$ cat src/rtl/dmem_arbiter.sv
// dmem_arbiter: two-port (A = CPU, B = DMA/loader) arbiter in front of a
// single-ported data memory. One access in flight; ack two cycles after the
// request is sampled; illegal (misaligned / out-of-range) accesses are
// answered with err and never reach the memory.
// Optional feature: define DMEM_ARB_RR_EN for round-robin tie breaking;
// otherwise port A has fixed priority.
module dmem_arbiter #(
  parameter logic [31:0] BASE_ADDR = 32'h10000000,
  parameter int unsigned MEM_WORDS = 1024
) (
  input  logic        clk,
  input  logic        rst,
  input  logic        a_req,
  input  logic        b_req,
  input  logic        a_we,
  input  logic        b_we,
  input  logic [31:0] a_addr,
  input  logic [31:0] b_addr,
  input  logic [31:0] a_wdata,
  input  logic [31:0] b_wdata,
  output logic        a_ack,
  output logic        b_ack,
  output logic        a_err,
  output logic        b_err,
  output logic [31:0] a_rdata,
  output logic [31:0] b_rdata,
  output logic        mem_cs,
  output logic        mem_oe,
  output logic        mem_we,
  output logic [31:0] mem_addr,
  output logic [31:0] mem_din,
  input  logic [31:0] mem_dout
);

  localparam int unsigned AW = 33;
  localparam logic [AW-1:0] ADDR_LO = AW'(BASE_ADDR);
  localparam logic [AW-1:0] ADDR_HI = AW'(BASE_ADDR) + AW'(MEM_WORDS) * AW'(4);

  localparam logic [1:0] S_IDLE  = 2'd0;
  localparam logic [1:0] S_ISSUE = 2'd1;
  localparam logic [1:0] S_RESP  = 2'd2;
  localparam logic [1:0] S_ERR   = 2'd3;

  logic [1:0]  state;
  logic [1:0]  state_nxt;
  logic        cur_b;
  logic        cur_we;

  logic        sel_b_c;
  logic        sel_we_c;
  logic [31:0] sel_addr_c;
  logic [31:0] sel_wdata_c;
  logic        accept_c;
  logic        legal_c;

`ifdef DMEM_ARB_RR_EN
  logic last_b;

  // Tie goes to the port that did not win the previous selection.
  always_comb begin
    sel_b_c = b_req & (~a_req | ~last_b);
  end

  // Remember which port won the most recent IDLE selection.
  always_ff @(posedge clk) begin
    if (rst) begin
      last_b <= 1'b1;
    end else if (accept_c) begin
      last_b <= sel_b_c;
    end
  end
`else
  // Fixed priority: A wins any tie.
  always_comb begin
    sel_b_c = b_req & ~a_req;
  end
`endif

  // Mux the granted port's fields and decide acceptance and legality.
  // IDLE holds off while an ack is still showing so a request held through
  // its own ack cycle is not taken twice.
  always_comb begin
    sel_we_c    = sel_b_c ? b_we    : a_we;
    sel_addr_c  = sel_b_c ? b_addr  : a_addr;
    sel_wdata_c = sel_b_c ? b_wdata : a_wdata;
    accept_c    = (state == S_IDLE) & (a_req | b_req) & ~a_ack & ~b_ack;
    legal_c     = (sel_addr_c[1:0] == 2'b00) &&
                  ({1'b0, sel_addr_c} >= ADDR_LO) &&
                  ({1'b0, sel_addr_c} <  ADDR_HI);
  end

  // Next-state logic.
  always_comb begin
    state_nxt = state;
    case (state)
      S_IDLE:  if (accept_c) state_nxt = legal_c ? S_ISSUE : S_ERR;
      S_ISSUE: state_nxt = S_RESP;
      S_RESP:  state_nxt = S_IDLE;
      S_ERR:   state_nxt = S_IDLE;
      default: state_nxt = S_IDLE;
    endcase
  end

  // State register.
  always_ff @(posedge clk) begin
    if (rst) begin
      state <= S_IDLE;
    end else begin
      state <= state_nxt;
    end
  end

  // Registered datapath: latch the grant, drive the memory for the ISSUE
  // cycle only, and produce the one-cycle ack on the granted port.
  always_ff @(posedge clk) begin
    if (rst) begin
      cur_b    <= 1'b0;
      cur_we   <= 1'b0;
      a_ack    <= 1'b0;
      b_ack    <= 1'b0;
      a_err    <= 1'b0;
      b_err    <= 1'b0;
      a_rdata  <= 32'd0;
      b_rdata  <= 32'd0;
      mem_cs   <= 1'b0;
      mem_oe   <= 1'b0;
      mem_we   <= 1'b0;
      mem_addr <= 32'd0;
      mem_din  <= 32'd0;
    end else begin
      a_ack <= 1'b0;
      b_ack <= 1'b0;
      case (state)
        S_IDLE: begin
          if (accept_c) begin
            cur_b  <= sel_b_c;
            cur_we <= sel_we_c;
            if (legal_c) begin
              mem_cs   <= 1'b1;
              mem_we   <= sel_we_c;
              mem_oe   <= ~sel_we_c;
              mem_addr <= sel_addr_c;
              mem_din  <= sel_wdata_c;
            end
          end
        end
        S_ISSUE: begin
          mem_cs   <= 1'b0;
          mem_we   <= 1'b0;
          mem_oe   <= 1'b0;
          mem_addr <= 32'd0;
          mem_din  <= 32'd0;
          if (cur_b) begin
            b_ack <= 1'b1;
            b_err <= 1'b0;
            if (!cur_we) b_rdata <= mem_dout;
          end else begin
            a_ack <= 1'b1;
            a_err <= 1'b0;
            if (!cur_we) a_rdata <= mem_dout;
          end
        end
        S_ERR: begin
          if (cur_b) begin
            b_ack   <= 1'b1;
            b_err   <= 1'b1;
            b_rdata <= 32'd0;
          end else begin
            a_ack   <= 1'b1;
            a_err   <= 1'b1;
            a_rdata <= 32'd0;
          end
        end
        default: ;
      endcase
    end
  end

endmodule

$ cat config.mk
export PLATFORM = ihp-sg13g2
export DESIGN_NAME = dmem_arbiter
export DESIGN_NICKNAME = d
export VERILOG_FILES = /design/src/rtl/dmem_arbiter.sv
export SDC_FILE = /design/constraint.sdc
export NUM_CORES = 1
export LEC_CHECK = 0
export BUFFER_PORTS_ARGS = -buffer_cell sg13g2_buf_2
export CELL_PAD_IN_SITES_DETAIL_PLACEMENT = 0
export CELL_PAD_IN_SITES_GLOBAL_PLACEMENT = 2
export CORE_MARGIN = 20
export CORE_UTILIZATION = 28
export DETAILED_ROUTE_END_ITERATION = 8
export GPL_ROUTABILITY_DRIVEN = 0
export MAX_ROUTING_LAYER = Metal4
export PLACE_DENSITY_LB_ADDON = 0.1
export SYNTH_ARGS = -nofsm -noshare
export SYNTH_HDL_FRONTEND = slang
export SYNTH_SLANG_ARGS = --single-unit
$ cat constraint.sdc
create_clock -name clk -period 1.1 [get_ports clk]
set_input_delay 0.22 -clock clk [delete_from_list [all_inputs] [get_ports clk]]
set_output_delay 0.22 -clock clk [all_outputs]
set_load 0.01 [all_outputs]
==> results.cfg, run 1 <==
[status]
status = finished, violations left
violations = fanout limit

[clocking]
h-tree-depth = 5
clkSinkCount = 139
cts_buffer_depth = 3
cts_root_buf = buf_8
clk_pin_slew_ns = 0.03
cts_made_buffers = 49
cts_tree = built
clk_latency_ns = 0.37

[timing]
slew_headroom_pct = 87.9
setup_tns_ns = 0
post-route-period-util_pct = 99.1
rsz0062_at_grt = true
setup_viol = 0
slew_viol_final = 0
fin_skew_ns = 0.00578
whs_ns = 0.0206
clock.fmax_ghz = 0.918
worst_slew_pin_slew_ns = 0.303
hold_viol_final = 0
min_period_ns = 1.09
drv_fanout = 1

[worst_setup_path]
path_class = flop to flop
worstPathRequired_ns = 1.35
cp-end-kind = flop
arrival_ns = 1.34
cp-start-kind = flop
crit_fanout = 7

[finish]
fillers = 2919
fin_nets = 1585
area_growth_pct = 56.5
antenna_cells = 0
post-route-util_pct = 44.8
drive_gt1_share_pct = 37.3

[detailed_routing]
dr.pass1.iters = 4
drt-metal2-wl_um = 21700
first_iter_violations = 255
highest_layer = Metal4
drc = 0
ant_nets = 0
viasPerCell = 5.13
num_vias = 7327
routedWlPerCell_um = 28.1
routed_wl_um = 40200
wl_metal4_um = 231
wl_metal3_um = 18200

[flow_run]
maxCapViolCount = 0

[synth]
synth_cell_types = 27
synthTopCellsByArea = dfrbpq_1 52%, nand2_1 11%, a21oi_1 8.0%, nand3_1 7.6%, nand4_1 3.8%
synth_warnings = 1
ys_seq_area_share_pct = 52.2
synth.largest_area_cell = dfrbpq_1
avgSynthCellArea_um2 = 15.8
synth_area_um2 = 13100
netlist_instances = 828
synth_top_area_share_pct = 52.2
synth.ff_latch_count = 139

[floorplan]
ioPinCount = 301
die_w_um = 256
initial_core_util_pct = 28.6
num_rows = 56
die_area_um2 = 65500
die_h_um = 256
taps = 0
core_area_um2 = 45600

[placement]
io_buffer_count = 300
place_hpwl_um = 33100

[grt]
grt_start_max_net_pins = 17
grtUsageTotal_pct = 11.2
antenna_found_initial = 0
grt_pass1_vias = 8144
grt_pass1_wl_um = 59300
overflow = 0

[pwr]
p_per_area_nw_per_um2 = 718
power.leakage_nw = 1700
power.total_mw = 14.7
vdd.ir_drop.worst_v = 0.0102

[hold_path]
hold_path_class = input port to flop
## metal layers
layer / vias to the layer above / GRT usage, %
Metal3: 34 / 13.3
Metal2: 3274 / 19.7
Metal1: 4019 / -
Metal5: - / -
Metal4: 0 / 0
## cell usage in the layout, fill, tap and decap left out, types with 22 or more instances in the layout
cell type  Yosys  final
buf_2         17    332
a21oi_2       20     56
a21oi_1      115     79
buf_16         2     27
buf_1         43     72
tiehi          1    139
inv_1         26     37
buf_8          3     78
nand2_1      197    195
o21ai_1       47     47
nand3_1      110    110
nand4_1       46     46
dfrbpq_1     139    136
buf_4         18     22
## area by class of cell
class	instances	area (µm²)	area share [%]
flip-flops and latches	139	6810	33.4
repair buffers	485	5460	26.8
multi-input cells	579	5430	26.6
clock buffers	49	1500	7.36
tie cells	139	1010	4.94
inverters	26	142	0.693
clock inverters	11	59.9	0.293
## worst paths after layout
kind                            slack [ns]                         to                 startpoint  cells past startpoint
worst max register to register        0.01    mem_din[2]$_SDFFE_PP0P_           a_ack$_SDFF_PP0_                      8
worst min register to register        0.27  mem_addr[20]$_SDFFE_PP0P_  mem_addr[20]$_SDFFE_PP0P_                      2
worst max-delay path                  0.01    mem_din[2]$_SDFFE_PP0P_           a_ack$_SDFF_PP0_                      8
worst min-delay path                  0.02        cur_we$_SDFFE_PP0P_                        rst                      2
## cell usage after synthesis, drive strengths merged
cell type / n
nor2: 8
dfrbpq: 139
or4: 5
buf: 83
or2: 5
nand2: 197
mux2: 1
inv: 26
o21ai: 47
a21oi: 135
nand4: 46
tiehi: 1
nand3b: 1
nor2b: 5
nand2b: 4
nor3: 2
and4: 2
nand3: 110
nor4: 9
a21o: 2
## flip-flops by register name, indices dropped and copies added (netlist names)
signal,flops
a_err,1
mem_addr,32
cur_b,1
a_ack,1
mem_din,32
a_rdata,32
b_rdata,32
b_ack,1
b_err,1
mem_we,1
state,2
mem_oe,1
cur_we,1
mem_cs,1
## report_power, final
part	total, mW	internal, mW	switching, mW
Sequential	7.06	7.01	0.0435
Clock	6.22	4.34	1.89
Combinational	1.39	0.684	0.704
Total	14.7	12.0	2.63
## kinds of logic after synthesis
group / after synthesis / share of synthesized area [%]
other: 1 / 0.0556
and+or+nand+nor: 394 / 26.1
muxes: 1 / 0.139
buffers and inverters: 109 / 7.90
AOI/OAI and AO/OA: 184 / 13.7
DFF: 139 / 52.2
## per-stage QoR
stage / area [µm²] / std cells / setup slack [ns]
floorplan: 14300 / 966 / -0.0718
global placement: 18200 / 1357 / -0.411
detailed placement: 18200 / 1357 / -0.420
CTS: 19900 / 1420 / -0.0185
global route: 20400 / 1428 / -0.0926
finish: 20400 / 1428 / 0.0102
## timing repair
action,4_1_cts,5_1_grt
setup endpoints to repair,71,129
endpoints found under the hold margin,3,0
pin swaps,0,23
hold buffers,3,0
setup buffers,0,8
gates resized for setup,13,66
## critical path: stages (launching register included)
cell,delay (ns)
dfrbpq_2,0.19
nor4_2,0.15
nand3b_1,0.15
buf_8,0.14
buf_8,0.09
buf_4,0.09
a21oi_2,0.07
o21ai_1,0.06
nand3_1,0.04
Power figures use the tool's default switching activity.
==> run 2, diff against run 1 <==
--- a/config.mk
+++ b/config.mk
@@ -5,12 +5,13 @@
 export SDC_FILE = /design/constraint.sdc
 export NUM_CORES = 1
 export LEC_CHECK = 0
-export BUFFER_PORTS_ARGS = -buffer_cell sg13g2_buf_2
 export CELL_PAD_IN_SITES_DETAIL_PLACEMENT = 0
 export CELL_PAD_IN_SITES_GLOBAL_PLACEMENT = 2
 export CORE_MARGIN = 20
-export CORE_UTILIZATION = 28
+export CORE_UTILIZATION = 35
+export CTS_CLUSTER_DIAMETER = 60
 export DETAILED_ROUTE_END_ITERATION = 8
+export DONT_BUFFER_PORTS = 1
 export GPL_ROUTABILITY_DRIVEN = 0
 export MAX_ROUTING_LAYER = Metal4
 export PLACE_DENSITY_LB_ADDON = 0.1
==> results.cfg, run 2 (synthesized netlist as in run 1, its figures left out) <==
[status]
status = finished, violations left
violations = fanout limit, setup timing

[grt]
grt_start_max_net_pins = 38
grt_pass1_vias = 6929
grtUsageTotal_pct = 12.3
overflow = 0
antenna_found_initial = 0
grt_pass1_wl_um = 53900

[clocking]
cts_root_buf = buf_8
cts_made_buffers = 49
cts_buffer_depth = 3
clk_pin_slew_ns = 0.03
clkSinkCount = 139
h-tree-depth = 5
clk_latency_ns = 0.37
cts_tree = built

[detailed_routing]
routedWlPerCell_um = 32.4
viasPerCell = 5.75
dr.pass1.iters = 5
drt-metal2-wl_um = 20100
drc = 0
wl_metal3_um = 17000
num_vias = 6721
routed_wl_um = 37800
highest_layer = Metal4
ant_nets = 0
wl_metal4_um = 740
first_iter_violations = 287

[worst_setup_path]
path_class = flop to flop
cp-start-kind = flop
worstPathRequired_ns = 1.34
cp-end-kind = flop
critPathLaunch = b_ack$_SDFF_PP0_
r2r_start = b_ack$_SDFF_PP0_
reg2reg_depth = 6
crit_fanout = 8
arrival_ns = 1.35

[placement]
place_hpwl_um = 29100
io_buffer_count = 0
place_area_um2 = 15400
dpl_worst_slack_ns = -0.628
post-place-cells = 1038

[floorplan]
die_h_um = 233
die_area_um2 = 54300
taps = 0
initial_core_util_pct = 35.9
num_rows = 50
ioPinCount = 301
die_w_um = 233
core_area_um2 = 36400

[timing]
clock.fmax_ghz = 0.901
hold_viol_final = 0
setup_viol = 8
slew_viol_final = 0
setup_ws_ns = -0.00938
post-route-period-util_pct = 101
setup_tns_ns = -0.0277
drv_fanout = 1
fin_skew_ns = 0.00429
slew_headroom_pct = 84.8
min_period_ns = 1.11
worst_slew_pin_slew_ns = 0.380
rsz0062_at_grt = true

[finish]
fin_nets = 1325
fillers = 2113
drive_gt1_share_pct = 19.7
finalNonFillerCells = 1168
antenna_cells = 0
post-route-cell-area_um2 = 18300
area_growth_pct = 40.1
final_cell_mix = 192 x nand2_1, 139 x tiehi, 136 x dfrbpq_1
layout_commonest_cell = nand2_1

[hold_path]
hold_path_class = input port to flop
whs_path_depth = 4
hp-start = b_addr[8]

[pwr]
vdd.ir_drop.worst_v = 0.0179
p_per_area_nw_per_um2 = 792
power.leakage_nw = 1260

[flow_run]
maxCapViolCount = 0
-- run 2: path summary, 6_finish.rpt --
kind / end / slack, ns
worst min-delay path: mem_addr[8]$_SDFFE_PP0P_ / 0.07
worst min register to register: cur_we$_SDFFE_PP0P_ / 0.29
worst max register to register: mem_addr[20]$_SDFFE_PP0P_ / -0.009
worst max-delay path: mem_addr[20]$_SDFFE_PP0P_ / -0.009
-- run 2: critical path, cell delays in order, from the launching register on --
cell and delay, ns:
dfrbpq_2 0.19, or2_1 0.13, o21ai_1 0.15, buf_1 0.10
a21o_1 0.18, buf_4 0.17, a21oi_2 0.06
-- run 2: stage by stage --
| stage | total power [mW] | hold WS, ns | util (%) |
|---|---|---|---|
| floorplan | 7.66 | 0.268 | - |
| global placement | 8.03 | 0.283 | 42.2 |
| detailed placement | 8.05 | 0.290 | 42.2 |
| CTS | 14.5 | 0.0512 | 49.0 |
| global route | 14.9 | 0.0588 | 50.3 |
| finish | 14.5 | 0.0675 | 50.3 |
-- run 2: timing repair --
item,4_1_cts,5_1_grt
hold buffers,37,0
resized for setup,23,71
endpoints found under the setup margin,102,126
hold endpoints to repair,70,0
pin swaps,33,47
setup buffers,12,14
-- run 2: area by class of cell --
class                      count  area (µm²)  area share, %
clock buffer                  49        1500           8.23
clock inverter                11        59.9          0.327
inverter                      26         142          0.774
multi-input combinational    579        5400           29.5
sequential                   139        6810           37.3
tie                          139        1010           5.52
timing repair buffer         225        3350           18.3
-- run 2: where the power goes --
group          total [mW]  internal, mW  switching (mW)
clock                6.24          4.34            1.90
combinational        1.15         0.545           0.606
sequential           7.10          7.01          0.0887
total                14.5          11.9            2.59
-- run 2: routing by layer --
metal   up-vias  GRT usage, %
Metal1     3506             -
Metal2     3118          21.7
Metal5        -             -
Metal4        0         0.281
Metal3       97          14.3
==> run 3, diff against run 2 <==
--- a/config.mk
+++ b/config.mk
@@ -14,7 +14,7 @@
 export DONT_BUFFER_PORTS = 1
 export GPL_ROUTABILITY_DRIVEN = 0
 export MAX_ROUTING_LAYER = Metal4
-export PLACE_DENSITY_LB_ADDON = 0.1
+export PLACE_DENSITY = 0.76
 export SYNTH_ARGS = -nofsm -noshare
 export SYNTH_HDL_FRONTEND = slang
 export SYNTH_SLANG_ARGS = --single-unit
==> results.cfg, run 3 (synthesized netlist as in run 1, its figures left out) <==
[status]
status = finished, violations left
violations = hold timing, fanout limit

[timing]
worst_slew_pin_slew_ns = 0.346
fin_skew_ns = 0.00530
rsz0062_at_grt = true
slew_viol_final = 0
drv_fanout = 2
whs_ns = -0.0690
slew_headroom_pct = 86.2
post-route-period-util_pct = 99.3
hold_viol_final = 35
clock.fmax_ghz = 0.916
min_period_ns = 1.09
setup_viol = 0

[grt]
grtUsageTotal_pct = 12.2
antenna_found_initial = 0
grt_start_max_net_pins = 77
overflow = 0
grt_pass1_vias = 6968
grt_pass1_wl_um = 53400

[pwr]
power.total_mw = 14.4
vdd.ir_drop.worst_v = 0.0107
pwr-share-clk_pct = 43.3
power.leakage_nw = 1280
p_per_area_nw_per_um2 = 805
intPower_mw = 11.9
p_sw_mw = 2.58
p_comb_share_pct = 7.6
pwr-share-seq_pct = 49.2
p_sw_share_pct = 17.9

[detailed_routing]
drt-metal2-wl_um = 20400
wl_metal4_um = 211
dr.pass1.iters = 4
viasPerCell = 5.73
ant_nets = 0
first_iter_violations = 258
wl_metal3_um = 16700
num_vias = 6570
drc = 0
routed_wl_um = 37300
routedWlPerCell_um = 32.6

[finish]
fin_nets = 1303
post-route-cell-area_um2 = 17900
area_growth_pct = 37.5
final_cell_mix = 196 x nand2_1, 139 x tiehi, 135 x dfrbpq_1
seq_area_um2 = 6820
drive_gt1_share_pct = 19.7
layout_commonest_cell = nand2_1
antenna_cells = 0
multi_input_area_um2 = 5420
fillers = 2128

[clocking]
cts_made_buffers = 49
cts_tree = built
clk_latency_ns = 0.37
cts_root_buf = buf_8
cts_buffer_depth = 3
clk_pin_slew_ns = 0.03
h-tree-depth = 5
clkSinkCount = 139

[worst_setup_path]
arrival_ns = 1.34
path_class = flop to flop
critPathMaxStageDelay_ns = 0.19
rrSetupSlack_ns = 0.008
crit_family = simple AND/OR/NAND/NOR gates
path_buf_inv = 3
cpMaxStageDelayCell = dfrbpq_2
worstPathRequired_ns = 1.35
crit_fanout = 6
cp-end-kind = flop
reg2reg_depth = 8
cp-start-kind = flop
crit_cells = 8
crit_chain = nor4_2 -> nand3b_1 -> buf_4 -> buf_16 -> buf_2 -> a21oi_2 -> o21ai_1 -> nand3_1

[placement]
place_area_um2 = 15200
io_buffer_count = 0
place_hpwl_um = 28900

[floorplan]
die_h_um = 233
initial_core_util_pct = 35.9
num_rows = 50
ioPinCount = 301
die_area_um2 = 54300
die_w_um = 233
core_area_um2 = 36400
taps = 0

[flow_run]
maxCapViolCount = 0

[hold_path]
hold_path_class = input port to flop
whs_path_depth = 1
run 3: final timing paths:
check / startpoint / end
max: a_ack$_SDFF_PP0_ / mem_din[4]$_SDFFE_PP0P_
min: rst / b_rdata[25]$_SDFFE_PP0P_
max reg2reg: a_ack$_SDFF_PP0_ / mem_din[4]$_SDFFE_PP0P_
min reg2reg: mem_addr[27]$_SDFFE_PP0P_ / mem_addr[27]$_SDFFE_PP0P_
run 3: power by group through the flow:
stage | clock network, mW | logic [mW] | registers (mW)
final | 6.25 | 1.09 | 7.10
after global routing | 6.57 | 1.20 | 7.11
after CTS | 6.33 | 0.989 | 7.10
after detailed placement | 0 | 0.833 | 7.16
after global placement | 0 | 0.834 | 7.16
after floorplan | 0 | 0.541 | 7.12
run 3: area by class of cell:
| cell class | count | share of cell area (%) |
|---|---|---|
| Timing Repair Buffer | 203 | 16.7 |
| Inverter | 26 | 0.789 |
| Clock buffer | 49 | 8.38 |
| Clock inverter | 11 | 0.334 |
| Multi-Input combinational cell | 579 | 30.2 |
| Sequential cell | 139 | 38.0 |
| Tie cell | 139 | 5.62 |
run 3: repair_timing:
item                                    CTS  global route
hold endpoints to repair                 70            15
setup buffers                             2             6
hold buffers                             37             5
pin swaps                                 4            18
gates cloned                              0             0
endpoints found under the setup margin  107           128
resized for setup                        34            36
run 3: stage by stage:
step | hold slack (ns) | instances | setup slack (ns) | TNS, ns | utilization, %
after detailed placement | 0.293 | 1036 | -0.314 | -18.45 | 41.8
after global placement | 0.298 | 1036 | -0.279 | -16.00 | 41.8
after global routing | -0.00932 | 1146 | -0.0926 | -2.86 | 49.3
final | -0.0690 | 1146 | 0.00802 | 0 | 49.3
after CTS | -0.0487 | 1135 | -0.00486 | -0.00498 | 48.3
after floorplan | 0.268 | 966 | -0.0718 | -2.52 | -
run 3: per-layer routing:
layer   track usage, %  part of all wire [%]
Metal2            21.8                    55
Metal3            14.3                    45
Metal4               0                  0.57
Metal5               -                     0
